This run uses the IHP SG13G2 PDK with a modified .lib file. The gates' delay, capacitance and power values were changed, so the results differ from those of the original IHP SG13G2. The other PDK files (.lef, .gds, wire RC) are unchanged.

==> config.mk <==
export PLATFORM = ihp-sg13g2
export DESIGN_NAME = riscv_mem_ctrl
export DESIGN_NICKNAME = d
export VERILOG_FILES = /design/src/rtl/riscv_mem_ctrl.sv
export SDC_FILE = /design/constraint.sdc
export NUM_CORES = 1
export LEC_CHECK = 0
export BUFFER_PORTS_ARGS = -buffer_cell sg13g2_buf_1
export CAP_MARGIN = 20
export CORE_MARGIN = 20
export CORE_UTILIZATION = 30
export DETAILED_ROUTE_END_ITERATION = 10
export GPL_ROUTABILITY_DRIVEN = 0
export LIB_FILES = /design/modified/sg13g2_stdcell_typ_1p20V_25C.lib
export PLACE_DENSITY_LB_ADDON = 0.25
export SYNTH_ARGS = -nofsm -noshare
export SYNTH_HDL_FRONTEND = slang
export SYNTH_SLANG_ARGS = --single-unit
==> constraint.sdc <==
create_clock -name clk -period 2.6 [get_ports clk]
set_input_delay 0.52 -clock clk [delete_from_list [all_inputs] [get_ports clk]]
set_output_delay 0.52 -clock clk [all_outputs]
set_load 0.05 [all_outputs]
==> src/rtl/riscv_mem_ctrl.sv <==
// riscv_mem_ctrl: arbiter and byte sequencer in front of a byte-wide BRAM.
// Two requesters share the BRAM: instruction fetch (if_*, always a word load)
// and load/store data (d_*, RISC-V funct3 sizing). A request is turned into
// 1, 2 or 4 little-endian single-byte BRAM accesses. Loads are sign/zero
// extended. A request that is illegal, misaligned or out of range is answered
// with err=1 and never touches the BRAM.
// Ports:
//   clk, rst                  clock, synchronous active-high reset
//   if_req/if_addr            fetch request (held until if_ready)
//   if_ready/if_rdata/if_err  one-cycle fetch completion with result
//   d_req/d_we/d_funct3/d_addr/d_wdata  data request (held until d_ready)
//   d_ready/d_rdata/d_err     one-cycle data completion with result
//   bram_write_en/bram_waddr/bram_wdata/bram_raddr/bram_dout  BRAM side
//   busy                      controller is not idle
module riscv_mem_ctrl #(
    parameter int ADDR_LENGTH = 32,
    parameter int NUM_MEM     = 10
) (
    input  logic                   clk,
    input  logic                   rst,
    input  logic                   if_req,
    input  logic [ADDR_LENGTH-1:0] if_addr,
    output logic                   if_ready,
    output logic [31:0]            if_rdata,
    output logic                   if_err,
    input  logic                   d_req,
    input  logic                   d_we,
    input  logic [2:0]             d_funct3,
    input  logic [ADDR_LENGTH-1:0] d_addr,
    input  logic [31:0]            d_wdata,
    output logic                   d_ready,
    output logic [31:0]            d_rdata,
    output logic                   d_err,
    output logic                   bram_write_en,
    output logic [ADDR_LENGTH-1:0] bram_waddr,
    output logic [7:0]             bram_wdata,
    output logic [ADDR_LENGTH-1:0] bram_raddr,
    input  logic [7:0]             bram_dout,
    output logic                   busy
);

    typedef enum logic [1:0] {IDLE = 2'd0, XFER = 2'd1, DONE = 2'd2} state_t;

    // One bit wider than an address so addr+N-1 cannot wrap.
    localparam logic [ADDR_LENGTH:0] NUM_MEM_W = (ADDR_LENGTH+1)'(NUM_MEM);

    state_t                 state_r, state_next_s;
    logic [1:0]             cnt_r, last_r;
    logic [ADDR_LENGTH-1:0] addr_r;
    logic                   we_r, port_r, last_grant_r;   // port: 1 = D, 0 = IF
    logic [2:0]             funct3_r;
    logic [31:0]            wdata_r, result_r, result_next_s;
    logic                   if_ready_r, if_err_r, d_ready_r, d_err_r;
    logic [31:0]            if_rdata_r, d_rdata_r;

    logic                   grant_s, grant_d_s, bad_s, xfer_s;
    logic [ADDR_LENGTH-1:0] g_addr_s, cur_addr_s;
    logic                   g_we_s;
    logic [2:0]             g_funct3_s;
    logic [31:0]            g_wdata_s;
    logic [1:0]             g_last_s;
    logic [4:0]             lane_s;

    // Index of the last byte of an access: 0, 1 or 3 for byte/half/word.
    function automatic logic [1:0] last_index(input logic [1:0] sz);
        logic [1:0] r;
        case (sz)
            2'b00:   r = 2'd0;
            2'b01:   r = 2'd1;
            default: r = 2'd3;
        endcase
        return r;
    endfunction

    // Legality, alignment and range check of a request at grant time.
    function automatic logic req_error(input logic we, input logic [2:0] f3,
                                       input logic [ADDR_LENGTH-1:0] addr);
        logic                 bad;
        logic [1:0]           last;
        logic [ADDR_LENGTH:0] end_addr;
        last     = last_index(f3[1:0]);
        end_addr = {1'b0, addr} + {{(ADDR_LENGTH-1){1'b0}}, last};
        if (we) begin
            bad = (f3 > 3'd2);
        end else begin
            bad = (f3 == 3'd3) || (f3 == 3'd6) || (f3 == 3'd7);
        end
        if ((last == 2'd1) && addr[0]) begin
            bad = 1'b1;
        end else if ((last == 2'd3) && (addr[1:0] != 2'b00)) begin
            bad = 1'b1;
        end else begin
            bad = bad;
        end
        if (end_addr >= NUM_MEM_W) begin
            bad = 1'b1;
        end else begin
            bad = bad;
        end
        return bad;
    endfunction

    // RISC-V load extension of the assembled little-endian bytes.
    function automatic logic [31:0] load_extend(input logic [2:0] f3, input logic [31:0] raw);
        logic [31:0] r;
        case (f3)
            3'd0:    r = {{24{raw[7]}}, raw[7:0]};
            3'd1:    r = {{16{raw[15]}}, raw[15:0]};
            3'd4:    r = {24'd0, raw[7:0]};
            3'd5:    r = {16'd0, raw[15:0]};
            default: r = raw;
        endcase
        return r;
    endfunction

    assign xfer_s     = (state_r == XFER);
    assign lane_s     = {cnt_r, 3'b000};
    assign cur_addr_s = addr_r + {{(ADDR_LENGTH-2){1'b0}}, cnt_r};

    // Arbitration, request selection, error check and next-state decode.
    always_comb begin
        state_next_s  = state_r;
        grant_s       = 1'b0;
        grant_d_s     = 1'b0;
        g_addr_s      = if_addr;
        g_we_s        = 1'b0;
        g_funct3_s    = 3'd2;
        g_wdata_s     = 32'd0;
        g_last_s      = 2'd3;
        bad_s         = 1'b0;
        result_next_s = result_r;
        result_next_s[lane_s +: 8] = bram_dout;
        case (state_r)
            IDLE: begin
                if (if_req && d_req) begin
                    grant_s   = 1'b1;
                    grant_d_s = ~last_grant_r;
                end else if (d_req) begin
                    grant_s   = 1'b1;
                    grant_d_s = 1'b1;
                end else if (if_req) begin
                    grant_s   = 1'b1;
                    grant_d_s = 1'b0;
                end else begin
                    grant_s   = 1'b0;
                    grant_d_s = 1'b0;
                end
                if (grant_d_s) begin
                    g_addr_s   = d_addr;
                    g_we_s     = d_we;
                    g_funct3_s = d_funct3;
                    g_wdata_s  = d_wdata;
                end else begin
                    g_addr_s   = if_addr;
                    g_we_s     = 1'b0;
                    g_funct3_s = 3'd2;
                    g_wdata_s  = 32'd0;
                end
                g_last_s = last_index(g_funct3_s[1:0]);
                bad_s    = req_error(g_we_s, g_funct3_s, g_addr_s);
                if (grant_s) begin
                    state_next_s = bad_s ? DONE : XFER;
                end else begin
                    state_next_s = IDLE;
                end
            end
            XFER: begin
                if (cnt_r == last_r) begin
                    state_next_s = DONE;
                end else begin
                    state_next_s = XFER;
                end
            end
            DONE:    state_next_s = IDLE;
            default: state_next_s = IDLE;
        endcase
    end

    // State, latched request, byte assembly and registered completion outputs.
    always_ff @(posedge clk) begin
        if (rst) begin
            state_r      <= IDLE;
            cnt_r        <= 2'd0;
            last_r       <= 2'd0;
            addr_r       <= '0;
            we_r         <= 1'b0;
            port_r       <= 1'b0;
            last_grant_r <= 1'b0;
            funct3_r     <= 3'd0;
            wdata_r      <= 32'd0;
            result_r     <= 32'd0;
            if_ready_r   <= 1'b0;
            if_err_r     <= 1'b0;
            if_rdata_r   <= 32'd0;
            d_ready_r    <= 1'b0;
            d_err_r      <= 1'b0;
            d_rdata_r    <= 32'd0;
        end else begin
            state_r    <= state_next_s;
            // Completion outputs are single-cycle: cleared unless set below.
            if_ready_r <= 1'b0;
            if_err_r   <= 1'b0;
            if_rdata_r <= 32'd0;
            d_ready_r  <= 1'b0;
            d_err_r    <= 1'b0;
            d_rdata_r  <= 32'd0;
            case (state_r)
                IDLE: begin
                    if (grant_s) begin
                        last_grant_r <= grant_d_s;
                        port_r       <= grant_d_s;
                        addr_r       <= g_addr_s;
                        we_r         <= g_we_s;
                        funct3_r     <= g_funct3_s;
                        wdata_r      <= g_wdata_s;
                        last_r       <= g_last_s;
                        cnt_r        <= 2'd0;
                        result_r     <= 32'd0;
                        if (bad_s) begin
                            if (grant_d_s) begin
                                d_ready_r <= 1'b1;
                                d_err_r   <= 1'b1;
                            end else begin
                                if_ready_r <= 1'b1;
                                if_err_r   <= 1'b1;
                            end
                        end
                    end
                end
                XFER: begin
                    cnt_r <= cnt_r + 2'd1;
                    if (!we_r) begin
                        result_r <= result_next_s;
                    end
                    // The final byte is folded in directly from bram_dout.
                    if (cnt_r == last_r) begin
                        if (port_r) begin
                            d_ready_r <= 1'b1;
                            d_rdata_r <= we_r ? 32'd0 : load_extend(funct3_r, result_next_s);
                        end else begin
                            if_ready_r <= 1'b1;
                            if_rdata_r <= load_extend(funct3_r, result_next_s);
                        end
                    end
                end
                DONE:    cnt_r <= 2'd0;
                default: cnt_r <= 2'd0;
            endcase
        end
    end

    assign if_ready = if_ready_r;
    assign if_rdata = if_rdata_r;
    assign if_err   = if_err_r;
    assign d_ready  = d_ready_r;
    assign d_rdata  = d_rdata_r;
    assign d_err    = d_err_r;
    assign busy     = (state_r != IDLE);

    // Write enable is gated by rst so an aborting reset cycle writes nothing.
    assign bram_write_en = xfer_s && we_r && !rst;
    assign bram_waddr    = (xfer_s && we_r) ? cur_addr_s : '0;
    assign bram_wdata    = (xfer_s && we_r) ? wdata_r[lane_s +: 8] : 8'd0;
    assign bram_raddr    = xfer_s ? cur_addr_s : '0;

endmodule

==> ihp-sg13g2_excerpts/config.mk <==
# From ihp-sg13g2/config.mk (excerpt)
# A value set with ?= is a default, which the design's own settings replace.
export DONT_USE_CELLS += \
sg13g2_lgcp_1 \
sg13g2_sighold \
sg13g2_slgcp_1 \
sg13g2_dfrbp_2
export IO_PLACER_V ?= Metal2
export IO_PLACER_H ?= Metal3
export CORE_MARGIN ?= 17.5
export PLACE_DENSITY ?= 0.65
export MIN_ROUTING_LAYER    ?= Metal2
export MAX_ROUTING_LAYER    ?= Metal5
==> ihp-sg13g2_excerpts/tech.lef <==
# From ihp-sg13g2/lef/sg13g2_tech.lef (excerpt)
LAYER Metal1
  TYPE ROUTING ;
  DIRECTION HORIZONTAL ;
  PITCH 0.42 ;
  WIDTH 0.16 ;
END Metal1
LAYER Metal2
  TYPE ROUTING ;
  DIRECTION VERTICAL ;
  PITCH 0.48 ;
  WIDTH 0.20 ;
END Metal2
LAYER Metal3
  TYPE ROUTING ;
  DIRECTION HORIZONTAL ;
  PITCH 0.42 ;
  WIDTH 0.20 ;
END Metal3
LAYER Metal4
  TYPE ROUTING ;
  DIRECTION VERTICAL ;
  PITCH 0.48 ;
  WIDTH 0.20 ;
END Metal4
LAYER Metal5
  TYPE ROUTING ;
  DIRECTION HORIZONTAL ;
  PITCH 0.42 ;
  WIDTH 0.20 ;
END Metal5
# From ihp-sg13g2/lef/sg13g2_stdcell.lef (excerpt)
SITE CoreSite
  CLASS CORE ;
  SIZE 0.48 BY 3.78 ;
END CoreSite
==> ihp-sg13g2_excerpts/setRC.tcl <==
# From ihp-sg13g2/setRC.tcl (excerpt)
# kohm/um and pF/um, for estimates until the routed wires are extracted.
set_layer_rc -layer Metal2 -resistance 2.53519E-03 -capacitance 1.69121E-04
set_layer_rc -layer Metal3 -resistance 1.54329E-03 -capacitance 1.82832E-04
set_layer_rc -layer Metal4 -resistance 6.31424E-04 -capacitance 1.66454E-04
set_layer_rc -layer Metal5 -resistance 6.84051E-04 -capacitance 8.57431E-05
set_wire_rc -signal -resistance 2.07259E-03 -capacitance 1.73072E-04
set_wire_rc -clock -resistance 2.48603E-03 -capacitance 1.44812E-04
==> ihp-sg13g2_excerpts/modified/cells.lib <==
/* modified .lib (not the original values) */
/* Excerpt of the modified library that the flow read. Cells: for some kinds of gate, the type with
   the most instances after synthesis (run 1). It also covers part of the worst setup path after
   layout (run 1). Delay tables are given for some arcs of that path, cut to the rows and columns
   near its slews and loads. Of an arc's conditions, only those that set its delay on the path are
   kept. Further tables are examples, with their first few index points only. Other cells,
   attributes and tables are omitted. */
/* /design/modified/sg13g2_stdcell_typ_1p20V_25C.lib (modified) */
library (sg13g2_stdcell_typ_1p20V_25C) {
  delay_model : table_lookup;
  capacitive_load_unit (1,pf);
  leakage_power_unit : "1pW";
  time_unit : "1ns";
  voltage_unit : "1V";
  nom_voltage : 1.2;
  power_lut_template (POWER_7x7ds1) {
    variable_1 : input_transition_time;
    variable_2 : total_output_net_capacitance;
  }
  lu_table_template (TIMING_DELAY_7x7ds1) {
    variable_1 : input_net_transition;
    variable_2 : total_output_net_capacitance;
  }
  power_lut_template (passive_POWER_7x1ds1) {
    variable_1 : input_transition_time;
  }
  cell (sg13g2_a22oi_1) {
    area : 10.8486;
    cell_leakage_power : 156.917;
    pin (Y) {
      direction : "output";
      function : "!((A1*A2)+(B1*B2))";
      max_capacitance : 0.3;
      timing () {
        related_pin : "A1";
        timing_sense : negative_unate;
        timing_type : combinational;
        cell_rise (TIMING_DELAY_7x7ds1) {
          index_1 ("0.0186, 0.0966");
          index_2 ("0.001, 0.0234, 0.039");
          values ( \
            "0.041638, 0.142873, 0.212321", \
            "0.0631616, 0.168519, 0.238253" \
          );
        }
      }
      internal_power () {
        related_pin : "B2";
        rise_power (POWER_7x7ds1) {
          index_1 ("0.0186, 0.0966, 0.174");
          index_2 ("0.001, 0.0234");
          values ( \
            "0.00239442, 0.00262052", \
            "0.0021494, 0.0024113", \
            "0.00219789, 0.00239334" \
          );
        }
      }
    }
    pin (A1) {
      direction : "input";
      capacitance : 0.00350708;
    }
    pin (A2) {
      direction : "input";
      capacitance : 0.00349813;
    }
    pin (B1) {
      direction : "input";
      capacitance : 0.00343279;
    }
    pin (B2) {
      direction : "input";
      capacitance : 0.00340739;
    }
  }
  cell (sg13g2_and2_1) {
    area : 9.072;
    cell_leakage_power : 115.592;
    pin (X) {
      direction : "output";
      function : "(A*B)";
      max_capacitance : 0.3;
      timing () {
        related_pin : "A";
        timing_sense : positive_unate;
        timing_type : combinational;
        cell_rise (TIMING_DELAY_7x7ds1) {
          index_1 ("0.0186, 0.0966, 0.174");
          index_2 ("0.001, 0.0234");
          values ( \
            "0.0603307, 0.122925", \
            "0.0896234, 0.153103", \
            "0.108846, 0.173077" \
          );
        }
      }
    }
    pin (A) {
      direction : "input";
      capacitance : 0.00279682;
    }
    pin (B) {
      direction : "input";
      capacitance : 0.00278973;
    }
  }
  cell (sg13g2_buf_1) {
    area : 7.2576;
    cell_leakage_power : 127.968;
    pin (X) {
      direction : "output";
      function : "A";
      max_capacitance : 0.3;
    }
    pin (A) {
      direction : "input";
      capacitance : 0.00242183;
    }
  }
  cell (sg13g2_buf_4) {
    area : 14.5152;
    pin (X) {
      direction : "output";
      function : "A";
      max_capacitance : 1.2;
      timing () {
        related_pin : "A";
        timing_sense : positive_unate;
        timing_type : combinational;
        cell_fall (TIMING_DELAY_7x7ds1) {
          index_1 ("0.0186, 0.0966");
          index_2 ("0.001, 0.0936");
          values ( \
            "0.0674402, 0.136778", \
            "0.107833, 0.178259" \
          );
        }
      }
    }
    pin (A) {
      direction : "input";
      capacitance : 0.0039613;
    }
  }
  cell (sg13g2_dfrbpq_1) {
    area : 48.9888;
    cell_leakage_power : 428.833;
    pin (Q) {
      direction : "output";
      function : "IQ";
      max_capacitance : 0.3;
      timing () {
        related_pin : "CLK";
        timing_sense : non_unate;
        timing_type : rising_edge;
        cell_rise (TIMING_DELAY_7x7ds1) {
          index_1 ("0.0186, 0.0966");
          index_2 ("0.0234, 0.039, 0.0648");
          values ( \
            "0.141796, 0.169518, 0.215515", \
            "0.166209, 0.194006, 0.239773" \
          );
        }
      }
    }
    pin (CLK) {
      direction : "input";
      capacitance : 0.00321283;
      internal_power () {
        rise_power (passive_POWER_7x1ds1) {
          index_1 ("0.0186, 0.0966, 0.174");
          values ( \
            "0.0150236, 0.0144983, 0.0145342" \
          );
        }
      }
    }
    pin (D) {
      direction : "input";
      capacitance : 0.00164676;
    }
    pin (RESET_B) {
      direction : "input";
      capacitance : 0.00590053;
    }
    ff (IQ,IQN) {
      clear : "RESET_B'";
      clocked_on : "CLK";
      next_state : "D";
    }
  }
  cell (sg13g2_inv_1) {
    area : 5.4432;
    cell_leakage_power : 44.1022;
    pin (Y) {
      direction : "output";
      function : "!(A)";
      max_capacitance : 0.3;
      timing () {
        related_pin : "A";
        timing_sense : negative_unate;
        timing_type : combinational;
        cell_rise (TIMING_DELAY_7x7ds1) {
          index_1 ("0.0186, 0.0966");
          index_2 ("0.001, 0.0234");
          values ( \
            "0.0211816, 0.0874438", \
            "0.0410284, 0.1312" \
          );
        }
      }
    }
    pin (A) {
      direction : "input";
      capacitance : 0.00358431;
    }
  }
  cell (sg13g2_mux2_1) {
    area : 18.144;
    cell_leakage_power : 216.778;
    pin (X) {
      direction : "output";
      function : "(!S*A0)+(S*A1)";
      max_capacitance : 0.3;
      timing () {
        related_pin : "A0";
        timing_sense : positive_unate;
        timing_type : combinational;
        cell_rise (TIMING_DELAY_7x7ds1) {
          index_1 ("0.0186, 0.0966");
          index_2 ("0.001, 0.0234, 0.039");
          values ( \
            "0.0629876, 0.119291, 0.154682", \
            "0.0913016, 0.14787, 0.183338" \
          );
        }
      }
    }
    pin (A0) {
      direction : "input";
      capacitance : 0.00258591;
    }
    pin (A1) {
      direction : "input";
      capacitance : 0.00268269;
    }
    pin (S) {
      direction : "input";
      capacitance : 0.00469679;
    }
  }
  cell (sg13g2_nand2_1) {
    area : 7.2576;
    cell_leakage_power : 90.9951;
    pin (Y) {
      direction : "output";
      function : "!(A*B)";
      max_capacitance : 0.3;
    }
    pin (A) {
      direction : "input";
      capacitance : 0.00294365;
    }
    pin (B) {
      direction : "input";
      capacitance : 0.00303768;
    }
  }
  cell (sg13g2_nand2_2) {
    area : 10.8864;
    pin (Y) {
      direction : "output";
      function : "!(A*B)";
      max_capacitance : 0.6;
      timing () {
        related_pin : "A";
        timing_sense : negative_unate;
        timing_type : combinational;
        cell_fall (TIMING_DELAY_7x7ds1) {
          index_1 ("0.0186, 0.0966, 0.174");
          index_2 ("0.001, 0.0468, 0.078");
          values ( \
            "0.0191537, 0.088656, 0.13454", \
            "0.0335783, 0.117221, 0.163662", \
            "0.041717, 0.142032, 0.191322" \
          );
        }
      }
    }
    pin (A) {
      direction : "input";
      capacitance : 0.00570345;
    }
    pin (B) {
      direction : "input";
      capacitance : 0.00582739;
    }
  }
  cell (sg13g2_nor2_1) {
    area : 7.2576;
    cell_leakage_power : 56.388;
    pin (Y) {
      direction : "output";
      function : "!(A+B)";
      max_capacitance : 0.3;
      timing () {
        related_pin : "A";
        timing_sense : negative_unate;
        timing_type : combinational;
        cell_rise (TIMING_DELAY_7x7ds1) {
          index_1 ("0.0186, 0.0966");
          index_2 ("0.001, 0.0234");
          values ( \
            "0.0377531, 0.155625", \
            "0.0590495, 0.183636" \
          );
        }
      }
      internal_power () {
        related_pin : "B";
        rise_power (POWER_7x7ds1) {
          index_1 ("0.0186, 0.0966, 0.174");
          index_2 ("0.001, 0.0234");
          values ( \
            "0.00167468, 0.00198792", \
            "0.00161214, 0.00179802", \
            "0.00172767, 0.00178143" \
          );
        }
      }
    }
    pin (A) {
      direction : "input";
      capacitance : 0.00319271;
    }
    pin (B) {
      direction : "input";
      capacitance : 0.00306501;
    }
  }
  cell (sg13g2_o21ai_1) {
    area : 9.072;
    cell_leakage_power : 112.71;
    pin (Y) {
      direction : "output";
      function : "!((A1+A2)*B1)";
      max_capacitance : 0.3;
      timing () {
        related_pin : "A1";
        timing_sense : negative_unate;
        timing_type : combinational;
        cell_rise (TIMING_DELAY_7x7ds1) {
          index_1 ("0.0186, 0.0966");
          index_2 ("0.001, 0.0234, 0.039");
          values ( \
            "0.0507995, 0.169957, 0.251548", \
            "0.0724647, 0.194584, 0.276391" \
          );
        }
      }
    }
    pin (A1) {
      direction : "input";
      capacitance : 0.00323669;
    }
    pin (A2) {
      direction : "input";
      capacitance : 0.00320698;
    }
    pin (B1) {
      direction : "input";
      capacitance : 0.00308124;
    }
  }
  cell (sg13g2_or2_1) {
    area : 9.072;
    cell_leakage_power : 152.81;
    pin (X) {
      direction : "output";
      function : "(A+B)";
      max_capacitance : 0.3;
      timing () {
        related_pin : "A";
        timing_sense : positive_unate;
        timing_type : combinational;
        cell_rise (TIMING_DELAY_7x7ds1) {
          index_1 ("0.0186, 0.0966, 0.174");
          index_2 ("0.001, 0.0234");
          values ( \
            "0.0360747, 0.0782982", \
            "0.0598595, 0.102418", \
            "0.0751981, 0.118313" \
          );
        }
      }
    }
    pin (A) {
      direction : "input";
      capacitance : 0.00237;
    }
    pin (B) {
      direction : "input";
      capacitance : 0.00220524;
    }
  }
  cell (sg13g2_tiehi) {
    area : 7.2576;
    cell_leakage_power : 42.3883;
    pin (L_HI) {
      direction : "output";
      function : "1";
    }
  }
  cell (sg13g2_xnor2_1) {
    area : 14.5152;
    cell_leakage_power : 266.831;
    pin (Y) {
      direction : "output";
      function : "!(A^B)";
      max_capacitance : 0.3;
    }
    pin (A) {
      direction : "input";
      capacitance : 0.00725211;
    }
    pin (B) {
      direction : "input";
      capacitance : 0.00656392;
    }
  }
  cell (sg13g2_xor2_1) {
    area : 14.5152;
    pin (X) {
      direction : "output";
      function : "(A^B)";
      max_capacitance : 0.3;
      timing () {
        related_pin : "B";
        timing_sense : positive_unate;
        timing_type : combinational;
        when : "!A";
        cell_fall (TIMING_DELAY_7x7ds1) {
          index_1 ("0.0186, 0.0966");
          index_2 ("0.001, 0.0234");
          values ( \
            "0.0566751, 0.0993132", \
            "0.0785246, 0.122174" \
          );
        }
      }
    }
    pin (A) {
      direction : "input";
      capacitance : 0.0074114;
    }
    pin (B) {
      direction : "input";
      capacitance : 0.00662494;
    }
  }
}
Results with the modified .lib:
Word level (Yosys, flattened, before mapping) --
Cells that the tools add are included.
Storage, ports and cells: flip-flop bits (word level) 175, word-level logic and storage cells 110, output and inout bits 142, bits of input ports 112, memories kept 0, memory bits (read-only) 0, memory bits (writable) 0, latch bits 0
Operators by class: equal/unequal tests 13, reduce and logical (&&, ||, !) cells 19, mux-type cells 50, $lt $le $gt $ge 2, add/sub/neg operators 4, bitwise gates (word level) 4, shift operators 3, $mul 0, divide/modulo/power cells 0
Operators by type and width (number):
- two-way mux 32 bit | 7
- one-hot mux 32 bit (4 select lines) | 1
- one-hot mux 32 bit (2 select lines) | 1
- adder 32 x 2 -> 33 bit | 1
- greater-or-equal comparator 33 x 4 -> 1 bit (second input constant) | 1
- adder 32 x 2 -> 32 bit | 1
- bitwise mux 32 bit | 1
- variable shift 8 x 7 -> 32 bit (first input constant) | 1
- variable part select 32 x 6 -> 8 bit | 1
- variable part select 8 x 7 -> 32 bit | 1
- two-way mux 1 bit | 27
- == test 3 bit (second input constant) | 4
- one-hot mux 2 bit (2 select lines) | 3
- two-way mux 2 bit | 5
- two-way mux 8 bit | 1
- negator 5 -> 7 bit | 1
- == test 2 x 1 -> 1 bit (second input constant) | 3
- two-way mux 3 bit | 2
- nonzero test 2 bit | 3
- logical AND 1 bit | 5
- OR reduction 5 bit | 1
- logical NOT 2 bit | 2
- != test 2 bit (second input constant) | 2
- NOT 1 bit | 4
- 14 further kinds | 16

Depth between registers and ports, before layout --
Gate-level depths: netlist (run 1).
depth after elaboration 18, mapped depth 10, mapped depth without buffers 7

Worst setup path before layout (run 1) --
Ideal clock, no wire load.
path type register to output, start point register cnt_r[0], end point output bram_waddr[8], arrival time 1.356 ns, path buffers 2, slack 0.724 ns, required time 2.080 ns, stages on the path, launching flop included 10, path through dfrbpq_1 -> buf_8 -> nand2_2 -> o21ai_1 -> nand4_1 -> buf_4 -> nor3_1 -> xnor2_1 -> nor2_1 -> and2_1
On the way: word-level cells in the longest chain between the ends 2
Ends and longest elaborated chain:
- start, declared | line 48 | logic [1:0] cnt_r, last_r;
- start signal, assigned | line 231 | cnt_r <= cnt_r + 2'd1;
- adder 32 x 2 -> 32 bit | line 118 | assign cur_addr_s = addr_r + {{(ADDR_LENGTH-2){1'b0}}, cnt_r};
- two-way mux 32 bit | line 262 | assign bram_waddr = (xfer_s && we_r) ? cur_addr_s : '0;
- end, declared | line 35 | output logic [ADDR_LENGTH-1:0] bram_waddr,
No other way between the ends.

Final worst setup path (run 1) --
start point register cnt_r[0], end point output bram_waddr[24]
The elaborated chain is that of the path after synthesis.

Cells and area after synthesis (run 1), for the excerpt's cell types --
Cells by type:
- nor2_1 | number 182, total area 1320.9 sq um
- dfrbpq_1 | number 174, total area 8524.1 sq um
- nand2_1 | number 87, total area 631.4 sq um
- buf_1 | number 80, total area 580.6 sq um
- a22oi_1 | number 70, total area 759.4 sq um
- and2_1 | number 43, total area 390.1 sq um
- mux2_1 | number 33, total area 598.8 sq um
- xnor2_1 | number 19, total area 275.8 sq um
- xor2_1 | number 16, total area 232.2 sq um
- o21ai_1 | number 13, total area 117.9 sq um
- inv_1 | number 13, total area 70.8 sq um
- or2_1 | number 9, total area 81.6 sq um
- buf_4 | number 2, total area 29.0 sq um
- nand2_2 | number 1, total area 10.9 sq um
- tiehi | number 1, total area 7.3 sq um
- other types (18) | number 236, total area 2667.2 sq um
- total | number 979, total area 16297.9 sq um

Cell delays on the worst setup path of the routed design (run 1) --
Extracted parasitics: loads include the wires, and delays are computed at the effective capacitance, not at the whole load.
Launch: path type register to output, clock arrival at the launching flip-flop 0.4118 ns
Arc by arc:
- dfrbpq_1 | timing arc CLK->Q, edges rise->rise, wire delay to the input 0.0000 ns, input slew 0.0333 ns, fanout 7, load 0.0404 pF, arc delay 0.1762 ns, output arrival 0.5881 ns
- nand2_2 | timing arc A->Y, edges rise->fall, wire delay to the input 0.0006 ns, input slew 0.1080 ns, fanout 2, load 0.0152 pF, arc delay 0.0614 ns, output arrival 0.6501 ns
- o21ai_1 | timing arc A1->Y, edges fall->rise, wire delay to the input 0.0002 ns, input slew 0.0473 ns, fanout 5, load 0.0207 pF, arc delay 0.1642 ns, output arrival 0.8144 ns
- nand4_1 | timing arc A->Y, edges rise->fall, wire delay to the input 0.0003 ns, input slew 0.1752 ns, fanout 1, load 0.0052 pF, arc delay 0.0961 ns, output arrival 0.9108 ns
- buf_4 | timing arc A->X, edges fall->fall, wire delay to the input 0.0000 ns, input slew 0.0783 ns, fanout 3, load 0.0191 pF, arc delay 0.1119 ns, output arrival 1.0228 ns
- buf_1 | timing arc A->X, edges fall->fall, wire delay to the input 0.0005 ns, input slew 0.0329 ns, fanout 2, load 0.0146 pF, arc delay 0.0997 ns, output arrival 1.1230 ns
- nor4_2 | timing arc A->Y, edges fall->rise, wire delay to the input 0.0002 ns, input slew 0.0580 ns, fanout 5, load 0.0316 pF, arc delay 0.2768 ns, output arrival 1.4000 ns
- nand4_1 | timing arc D->Y, edges rise->fall, wire delay to the input 0.0005 ns, input slew 0.2922 ns, fanout 1, load 0.0076 pF, arc delay 0.1414 ns, output arrival 1.5419 ns
- xor2_1 | timing arc B->X, edges fall->fall, wire delay to the input 0.0001 ns, input slew 0.0908 ns, fanout 2, load 0.0092 pF, arc delay 0.0928 ns, output arrival 1.6348 ns
- nor2_1 | timing arc A->Y, edges fall->rise, wire delay to the input 0.0001 ns, input slew 0.0561 ns, fanout 1, load 0.0114 pF, arc delay 0.1039 ns, output arrival 1.7388 ns
- buf_8 | timing arc A->X, edges rise->rise, wire delay to the input 0.0001 ns, input slew 0.1284 ns, fanout 1, load 0.0535 pF, arc delay 0.1344 ns, output arrival 1.8734 ns
At the end point: arrival time 1.8743 ns, required time 2.0800 ns, slack 0.2057 ns

Results with the modified .lib:
==> impl_metrics.csv, run 1 <==
group,metric,value,unit
clock_network,ctsResizeCount,0,
cells_and_area,antennaDiodeCount,0,
outcome,outcome,"finished, violations left",
power_and_ir_drop,sw_frac_of_total,0.1644,
run,cap_violations,0,
placement,io_buffers,253,
power_and_ir_drop,p_leak,1570,nW
synth,synth_xor_area_frac,0.03117,
setup_path,critical_path_cell_count,10,
setup_path,cp_common_cell,"nand4_1",
power_and_ir_drop,p_int,0.006742,W
synth,avgSynthCellArea,16.65,µm²
setup_path,required,2.08,ns
cells_and_area,area_growth,32.82,%
global_route,grt_pass1_wl,63580,µm
timing,rsz0062_at_grt,"false",
timing,finalSetupTns,0,ns
synth,yosys.area_share.simple,0.2302,
clock_network,ctsRootBufferMaster,"buf_8",
timing,period_share,0.9209,
clock_network,cts_buffer_depth,3,
routing,drt_pre_antenna_iters,5,
setup_path,slowest_stage,"nor4_2",
timing,finalHoldViolCount,0,
outcome,violations,"fanout limit",
synth,synth_flop_cell,"dfrbpq_1",
setup_path,worstPathMaxFanout,7,
setup_path,crit_end,"bram_waddr[24]",
power_and_ir_drop,clockPowerShare,0.313,
cells_and_area,layout-drive-gt1-share,0.06880,
setup_path,critical_path_class,"reg2out",
setup_path,critPathTopFamily,"simple AND/OR/NAND/NOR gates",
setup_path,crit_buf_inv,3,
clock_network,h-tree-depth,5,
floorplan,initial_core_util,0.3087,
synth,ys_warn_count,1,
routing,drcViolationCount,0,
floorplan,die_area,74580,µm²
timing,max_freq,417.7,MHz
cells_and_area,layout.nets,1568,
routing,ant_nets,0,
synth,synthDistinctLibCells,33,
setup_path,rr_startpoint,"cnt_r[1]",
routing,wl_metal4,1190,µm
clock_network,tritoncts,"done",
routing,wire_per_inst,29.24,µm
timing,fanout_violations,1,
synth,synth-seq-cells,174,
power_and_ir_drop,p_switching,0.001327,W
global_route,grt_usage,0.07589,
timing,worstMarginPinSlew,0.5940,ns
clock_network,post-cts-setup-buffers,0,
routing,wirelength_metal2,22010,µm
synth,yosys-mux-area-fraction,0.05544,
global_route,grt_max_degree,17,
timing,setup_viol,0,
global_route,grt_pass1_vias,8542,
min_path,min_from,"wdata_r[10]",
synth,yosys-top-cells-count,"nor2_1 (182), dfrbpq_1 (174), nand2_1 (87)",
setup_path,worstPathCellList,"nand2_2, o21ai_1, nand4_1, buf_4, buf_1, nor4_2, nand4_1, xor2_1, nor2_1, buf_8",
setup_path,r2r-end,"if_rdata[29]",
floorplan,fp.coreArea,52800,µm²
global_route,top_usage_layer,"Metal2",
setup_path,slowest_delay,0.28,ns
setup_path,r2r_slack,1.04,ns
timing,report.final.slew_viol_count,0,
power_and_ir_drop,combPwrFrac,0.054,
cells_and_area,fin_cells,1468,
synth,synth_comb_area_leader,"simple AND/OR/NAND/NOR gates",
routing,vias,8115,
placement,hpwlAfterDp,34800,µm
global_route,grt_remaining_overflow,0,
floorplan,num_rows,60,
synth,synth_top_area_share,0.5230,
synth,synth_compound_area_frac,0.1139,
timing,fin_skew,0.009278,ns
power_and_ir_drop,pwr-share-seq,0.632,
synth,yosys-top-cells-area,"dfrbpq_1 (52%), nor2_1 (8.1%), a22oi_1 (4.7%), a21oi_1 (3.9%), nand2_1 (3.9%)",
power_and_ir_drop,powerDensity,372.8,nW/µm²
floorplan,die_w,273.1,µm
power_and_ir_drop,irDropWorstVdd,4.130,mV
global_route,use_metal4,0.002378,
cells_and_area,num-fill-cells,3354,
min_path,min_path_type,"reg2reg",
synth,synth_area_leader_cell,"dfrbpq_1",
clock_network,clk_latency,0.42,ns
floorplan,ios,254,
setup_path,crit_path_start_kind,"flop",
clock_network,cts_buffers,49,
synth,synthMostInstantiatedCell,"nor2_1",
synth,synth_cells,979,
clock_network,cts.reportedPaths.clkPinSlew,0.03,ns
placement,dp.cells,1403,
setup_path,rr_worst_depth,8,
routing,viasPerCell,5.528,
synth,syn_area,16300,µm²
timing,slew_headroom,0.7631,
global_route,gr-usage-metal2,0.1807,
synth,ys_seq_area_frac,0.5230,
floorplan,n_tap_cell,0,
global_route,antenna_found_initial,0,
floorplan,die_y,273.1,µm
clock_network,clock-sinks,174,
routing,drt_iter0_markers,439,
setup_path,worstPathArrival,1.87,ns
routing,wl,42920,µm
timing,fin_crit,2.394,ns
setup_path,crit_path_start,"cnt_r[0]",
routing,metal3_length,19710,µm
clock_network,hold_buffers,0,
setup_path,endpoint_kind,"output pin",
global_route,metal3_usage,0.1260,
-- routing by layer --
| layer | up-vias | share of wire |
|---|---|---|
| Metal5 | - | 0.00042 |
| Metal4 | 5 | 0.028 |
| Metal3 | 148 | 0.46 |
| Metal1 | 4266 | - |
| Metal2 | 3696 | 0.51 |
-- how the worst min path moves through the flow --
stage / to / slack (ns) / cells past startpoint
after detailed placement: result_r[21] / 0.21 / 2
after global routing: wdata_r[20] / 0.22 / 3
after global placement: result_r[8] / 0.21 / 2
after floorplan: addr_r[6] / 0.20 / 2
final: wdata_r[10] / 0.22 / 2
after CTS: result_r[11] / 0.22 / 2
-- state kept, by name, summed over array words and instances, names as in the netlist, 2 cells and up --
| name | flops |
|---|---|
| d_rdata | 32 |
| cnt_r | 2 |
| addr_r | 32 |
| funct3_r | 3 |
| wdata_r | 32 |
| if_rdata | 32 |
| state_r | 2 |
| result_r | 32 |
-- cell families (layout without fill, tap and decap cells) --
logic type,Yosys count,count (layout)
other cells,1,174
xor+xnor,35,35
flops,174,174
simple gates,449,449
buf+inv,99,415
compound gates,180,180
mux,41,41
-- power by group through the flow --
stage	clock [W]	combinational [W]	sequential [W]
2_1_floorplan	0	0.000277	0.00514
3_3_place_gp	0	0.000430	0.00515
3_5_place_dp	0	0.000431	0.00515
4_1_cts	0.00258	0.000435	0.00510
5_1_grt	0.00270	0.000492	0.00511
6_report	0.00253	0.000438	0.00510
-- placed cells by master (no fill, tap or decap), types with 7 or more instances in the layout --
master and count:
buf_1 292, nor2_1 182, dfrbpq_1 174, tiehi 174, nand2_1 87, buf_8 77, a21oi_1 70, a22oi_1 70
nor2b_1 47, and2_1 43, mux2_1 33, inv_1 27, a21o_1 26, xnor2_1 19, nand4_1 17, xor2_1 16
buf_16 16, nor3_1 15, nor4_1 14, o21ai_1 13, nand3_1 12, or2_1 9, mux4_1 8, or4_1 7
-- per-stage QoR --
step	setup slack, ns	total power (W)	utilization	hold slack [ns]	area [µm²]
final	0.2057	0.008071	0.4101	0.2172	21650
after global routing	0.09134	0.008302	0.4101	0.2215	21650
after CTS	0.1026	0.008115	0.4097	0.2174	21630
after detailed placement	0.5545	0.005584	0.3797	0.2118	20050
after global placement	0.5518	0.005582	0.3797	0.2087	20050
after floorplan	0.7243	0.005415	-	0.2013	17560
-- worst min-delay path: cells and delay by family, from the launching register on --
family	cells	cell delay (ns)
flip-flops	1	0.11
AO/OA/AOI/OAI	1	0.06
AND/OR/NAND/NOR	1	0.03
-- final cells by class --
type,instances,area [µm²],area share
Sequential cell,174,8524,0.3937
Inverter,13,70.76,0.003268
Clock buffer,49,1504,0.06947
Clock inverter,14,76.20,0.003520
Timing Repair Buffer,339,3190,0.1473
Tie cell,174,1263,0.05833
Multi-Input combinational cell,705,7024,0.3244
Note: power is estimated with default switching activity, not from simulation.
==> run 2, diff against run 1 <==
--- a/config.mk
+++ b/config.mk
@@ -7,5 +7,4 @@
 export LEC_CHECK = 0
 export BUFFER_PORTS_ARGS = -buffer_cell sg13g2_buf_1
-export CAP_MARGIN = 20
 export CORE_MARGIN = 20
 export CORE_UTILIZATION = 30
==> constraint.sdc (replaced) <==
create_clock -name clk -period 2.6 [get_ports clk]
set_input_delay 0.26 -clock clk [delete_from_list [all_inputs] [get_ports clk]]
set_output_delay 0.26 -clock clk [all_outputs]
set_load 0.05 [all_outputs]
Results with the modified .lib:
==> impl_metrics.csv, run 2 (synthesized netlist as in run 1, its figures left out) <==
group,metric,value,unit
cells_and_area,seqCellArea,8524,µm²
setup_path,slowest_stage,"nand4_1",
clock_network,cts_buffer_depth,3,
global_route,grt_usage,0.07497,
power_and_ir_drop,irDropWorstVdd,5.008,mV
outcome,outcome,"finished, violations left",
setup_path,critical_path_class,"reg2out",
power_and_ir_drop,p_leak,1564,nW
cells_and_area,num-fill-cells,3337,
min_path,min_to,"wdata_r[18]",
timing,fin_crit,2.244,ns
setup_path,crit_path_start_kind,"flop",
min_path,min_from,"d_wdata[18]",
power_and_ir_drop,powerDensity,378.9,nW/µm²
clock_network,hold_buffers,31,
global_route,antenna_found_initial,0,
timing,slew_headroom,0.7608,
clock_network,clock-sinks,174,
routing,wl,42470,µm
timing,finalHoldViolCount,0,
timing,fanout_violations,1,
setup_path,rr_startpoint,"state_r[0]",
clock_network,ctsRootBufferMaster,"buf_8",
global_route,grt_remaining_overflow,0,
clock_network,h-tree-depth,5,
placement,dp.cells,1403,
setup_path,endpoint_kind,"output pin",
routing,ant_nets,0,
clock_network,post-cts-setup-buffers,0,
setup_path,worstPathCellList,"nand2_2, o21ai_1, nand4_1, nor4_2, nand4_1, xor2_1, nor2_1, buf_1",
cells_and_area,layout-drive-gt1-share,0.03674,
cells_and_area,fin_cells,1497,
routing,drt_pre_antenna_iters,4,
setup_path,r2r-end,"if_rdata[16]",
cells_and_area,area_growth,31.38,%
timing,setup_viol,0,
setup_path,worstPathArrival,1.98,ns
cells_and_area,mostFrequentLayoutCells,"buf_1 (336), nor2_1 (182), dfrbpq_1 (174), tiehi (174), nand2_1 (87)",
routing,drcViolationCount,0,
setup_path,crit_buf_inv,1,
placement,io_buffers,253,
routing,drt_iter0_markers,369,
floorplan,n_tap_cell,0,
cells_and_area,layout.nets,1597,
setup_path,cp_common_cell,"nand4_1",
routing,wire_per_inst,28.37,µm
timing,period_share,0.8632,
timing,finalSetupTns,0,ns
clock_network,cts.reportedPaths.clkPinSlew,0.04,ns
global_route,grt_max_degree,17,
setup_path,required,2.34,ns
floorplan,die_w,273.1,µm
setup_path,critPathTopFamily,"simple AND/OR/NAND/NOR gates",
cells_and_area,multiInputGateArea,7024,µm²
run,cap_violations,0,
floorplan,num_rows,60,
min_path,min_path_cells,3,
cells_and_area,antennaDiodeCount,0,
clock_network,clk_latency,0.43,ns
outcome,violations,"fanout limit",
setup_path,slowest_delay,0.32,ns
setup_path,worstPathMaxFanout,7,
global_route,grt_pass1_vias,8625,
clock_network,cts_buffers,49,
cells_and_area,final_common_cell,"buf_1",
floorplan,die_y,273.1,µm
clock_network,tritoncts,"done",
routing,vias,8059,
timing,report.final.slew_viol_count,0,
floorplan,initial_core_util,0.3087,
placement,hpwlAfterDp,34040,µm
timing,rsz0062_at_grt,"false",
timing,max_freq,445.6,MHz
setup_path,rr_worst_depth,6,
global_route,grt_pass1_wl,63010,µm
timing,worstMarginPinSlew,0.5999,ns
setup_path,r2r_slack,0.97,ns
clock_network,ctsResizeCount,0,
routing,viasPerCell,5.383,
timing,fin_skew,0.01950,ns
floorplan,ios,254,
floorplan,fp.coreArea,52800,µm²
floorplan,die_area,74580,µm²
min_path,min_path_type,"in2reg",
## run 2: changes by cell type in the layout (fill, tap and decap cells not counted)
cell / previous run / this run
buf_8: 77 / 33
buf_2: 2 / 1
buf_4: 1 / 0
buf_1: 292 / 336
dlygate4sd3_1: 0 / 31
## run 2: layout make-up
class,instances,area share
Sequential cell,174,0.3980
Inverter,13,0.003304
Timing Repair Buffer,368,0.1379
Tie cell,174,0.05897
Clock buffer,49,0.07024
Multi-Input combinational cell,705,0.3280
Clock inverter,14,0.003558
## run 2: worst reg2reg max path, stage delays in order (launching register included)
cell      delay (ns)
dfrbpq_1        0.15
nor2b_1         0.24
nand2_1         0.12
nor3_1          0.48
buf_1           0.25
buf_1           0.20
and2_1          0.12
## run 2: stage by stage
| step | setup WS (ns) | util | power (W) | hold WS [ns] | instance area (µm²) |
|---|---|---|---|---|---|
| 3_5_place_dp | 0.7482 | 0.3661 | 0.005582 | 0.2121 | 19330 |
| 5_1_grt | 0.1344 | 0.4056 | 0.008349 | 0.01848 | 21420 |
| 6_report | 0.3557 | 0.4056 | 0.008115 | 0.02986 | 21420 |
| 2_1_floorplan | 0.9843 | - | 0.005415 | 0.2013 | 17560 |
| 3_3_place_gp | 0.7425 | 0.3661 | 0.005579 | 0.2086 | 19330 |
| 4_1_cts | 0.2810 | 0.4056 | 0.008162 | 0.004891 | 21420 |
## run 2: per-layer routing
metal / vias up / wire length (µm) / global-route usage
Metal1: 4324 / - / -
Metal2: 3596 / 22340 / 0.1855
Metal3: 139 / 18930 / 0.1185
Metal4: 0 / 1202 / 0.002841
Metal5: - / 0 / 0
## run 2: report_power, final
| group | switching [W] | internal [W] |
|---|---|---|
| combinational | 0.000306 | 0.000154 |
| clock | 0.000995 | 0.00156 |
| sequential | 0.0000507 | 0.00505 |
## run 2: how the worst max path moves through the flow
stage | slack, ns | from | end | cells past startpoint
2_1_floorplan | 0.98 | cnt_r[0] | bram_waddr[8] | 9
3_3_place_gp | 0.74 | cnt_r[0] | bram_waddr[24] | 8
3_5_place_dp | 0.75 | cnt_r[0] | bram_waddr[24] | 8
4_1_cts | 0.28 | cnt_r[0] | bram_waddr[24] | 8
5_1_grt | 0.13 | cnt_r[0] | bram_waddr[24] | 8
6_report | 0.36 | cnt_r[0] | bram_waddr[24] | 8
==> run 3, diff against run 2 <==
--- a/config.mk
+++ b/config.mk
@@ -8,5 +8,5 @@
 export BUFFER_PORTS_ARGS = -buffer_cell sg13g2_buf_1
 export CORE_MARGIN = 20
-export CORE_UTILIZATION = 30
+export CORE_UTILIZATION = 40
 export DETAILED_ROUTE_END_ITERATION = 10
 export GPL_ROUTABILITY_DRIVEN = 0
==> constraint.sdc (replaced) <==
create_clock -name clk -period 2.6 [get_ports clk]
set_input_delay 0.13 -clock clk [delete_from_list [all_inputs] [get_ports clk]]
set_output_delay 0.13 -clock clk [all_outputs]
set_load 0.05 [all_outputs]
Results with the modified .lib:
==> impl_metrics.csv, run 3 (synthesized netlist as in run 1, its figures left out) <==
group,metric,value,unit
setup_path,worstPathArrival,1.98,ns
routing,drt_iter0_markers,507,
setup_path,worstPathCellList,"nand2_2, o21ai_1, nand4_1, buf_1, nor3_1, nand3_1, xor2_1, nor2_1, buf_1",
timing,worstMarginPinSlew,0.4933,ns
setup_path,crit_path_start_kind,"flop",
setup_path,r2r-end,"addr_r[11]",
outcome,violations,"fanout limit",
floorplan,die_area,58500,µm²
floorplan,num_rows,52,
routing,ant_nets,0,
timing,report.final.slew_viol_count,0,
routing,vias,8546,
min_path,min_path_type,"in2reg",
run,cap_violations,0,
min_path,min_path_cells,5,
timing,setup_viol,0,
clock_network,clk_latency,0.42,ns
floorplan,die_y,241.9,µm
floorplan,die_w,241.9,µm
clock_network,cts_buffer_depth,3,
cells_and_area,fin_util,0.5717,
global_route,grt_pass1_vias,9067,
timing,finalHoldViolCount,0,
cells_and_area,num-fill-cells,2203,
floorplan,ios,254,
timing,period_share,0.8129,
floorplan,fp.coreArea,39630,µm²
timing,fanout_violations,1,
setup_path,critical_path_class,"reg2out",
setup_path,cp_common_cell,"buf_1",
setup_path,rr_worst_depth,11,
placement,placedInstanceArea,19330,µm²
power_and_ir_drop,irDropWorstVdd,7.676,mV
global_route,grt_usage,0.09442,
cells_and_area,mostFrequentLayoutCells,"buf_1 (336), nor2_1 (182), dfrbpq_1 (174), tiehi (174), dlygate4sd3_1 (107)",
setup_path,slowest_delay,0.28,ns
placement,hpwlAfterDp,32200,µm
cells_and_area,stdcell_area,22660,µm²
global_route,grt_remaining_overflow,0,
clock_network,clock-sinks,174,
min_path,min_to,"addr_r[9]",
clock_network,post-cts-setup-buffers,0,
timing,rsz0062_at_grt,"false",
cells_and_area,final_common_cell,"buf_1",
floorplan,n_tap_cell,0,
outcome,outcome,"finished, violations left",
setup_path,endpoint_kind,"output pin",
cells_and_area,antennaDiodeCount,0,
clock_network,h-tree-depth,5,
clock_network,cts.reportedPaths.clkPinSlew,0.03,ns
routing,drt_pre_antenna_iters,5,
min_path,min_from,"d_addr[9]",
global_route,grt_pass1_wl,63770,µm
setup_path,rr_startpoint,"last_grant_r",
global_route,grt_max_degree,17,
setup_path,crit_buf_inv,2,
floorplan,initial_core_util,0.4114,
setup_path,worstPathMaxFanout,7,
setup_path,critPathTopFamily,"simple AND/OR/NAND/NOR gates",
clock_network,cts_buffers,49,
routing,drcViolationCount,0,
placement,io_buffers,253,
clock_network,ctsRootBufferMaster,"buf_8",
global_route,antenna_found_initial,0,
clock_network,tritoncts,"done",
cells_and_area,area_growth,38.99,%
setup_path,slowest_stage,"nor3_1",
power_and_ir_drop,powerDensity,360.4,nW/µm²
power_and_ir_drop,p_leak,945.3,nW
timing,max_freq,473.1,MHz
timing,fin_skew,0.01495,ns
setup_path,r2r_slack,0.88,ns
routing,viasPerCell,5.433,
routing,wire_per_inst,26.36,µm
setup_path,critical_path_cell_count,9,
setup_path,required,2.47,ns
timing,fin_crit,2.114,ns
cells_and_area,layout-drive-gt1-share,0.03497,
routing,wl,41470,µm
timing,finalSetupTns,0,ns
cells_and_area,layout.nets,1673,
timing,slew_headroom,0.8033,
==> run 3: cell types whose count changed in the layout (fill, tap and decap cells not counted), sizes merged <==
cell / delta
dlygate4sd3: +76
==> run 3: area by class of cell <==
class / count / area [µm²] / share of cell area
Sequential cell: 174 / 8524 / 0.3762
Multi-Input combinational cell: 705 / 7024 / 0.3100
Timing Repair Buffer: 444 / 4195 / 0.1852
Clock buffer: 49 / 1504 / 0.06639
Tie cell: 174 / 1263 / 0.05574
Clock inverter: 14 / 76.20 / 0.003363
Inverter: 13 / 70.76 / 0.003123
==> run 3: metal layers <==
| layer | vias up | GRT usage | part of all wire | wire length [µm] |
|---|---|---|---|---|
| Metal5 | - | 0 | 0 | 0 |
| Metal2 | 3867 | 0.2412 | 0.53 | 22070 |
| Metal1 | 4473 | - | - | - |
| Metal4 | 0 | 0.004033 | 0.035 | 1464 |
| Metal3 | 206 | 0.1435 | 0.43 | 17940 |
==> run 3: how the worst max path moves through the flow <==
| stage | from | end | slack (ns) |
|---|---|---|---|
| after global routing | addr_r[0] | bram_waddr[14] | 0.35 |
| after detailed placement | addr_r[0] | bram_waddr[14] | 0.98 |
| after floorplan | cnt_r[0] | bram_waddr[8] | 1.11 |
| after CTS | addr_r[0] | bram_waddr[14] | 0.54 |
| final | addr_r[0] | bram_raddr[14] | 0.49 |
| after global placement | addr_r[0] | bram_waddr[14] | 1.00 |
==> run 3: tightest hold or removal path: cells and delay by family <==
family | cells | cell delay, ns
buf+inv | 1 | 0.12
compound gates | 2 | 0.10
simple gates | 2 | 0.07
==> run 3: what timing repair did <==
| action | CTS | global route |
|---|---|---|
| gates resized for setup | 0 | 0 |
| hold buffers | 107 | 0 |
| endpoints found under the setup margin | 0 | 0 |
| hold endpoints to repair | 92 | 0 |
==> run 3: report_power, final <==
| part | internal (W) | switching, W |
|---|---|---|
| Combinational | 0.000222 | 0.000319 |
| Clock | 0.00156 | 0.000968 |
| Sequential | 0.00505 | 0.0000485 |
==> run 3: metrics by stage <==
| stage | worst slack [ns] | power, W | hold WS (ns) | cells |
|---|---|---|---|---|
| global route | 0.3546 | 0.008385 | 0.02695 | 1573 |
| global placement | 1.004 | 0.005567 | 0.2086 | 1403 |
| CTS | 0.5364 | 0.008191 | 0.002251 | 1573 |
| floorplan | 1.114 | 0.005415 | 0.2013 | 1152 |
| detailed placement | 0.9836 | 0.005573 | 0.2110 | 1403 |
| finish | 0.4864 | 0.008166 | 0.02489 | 1573 |
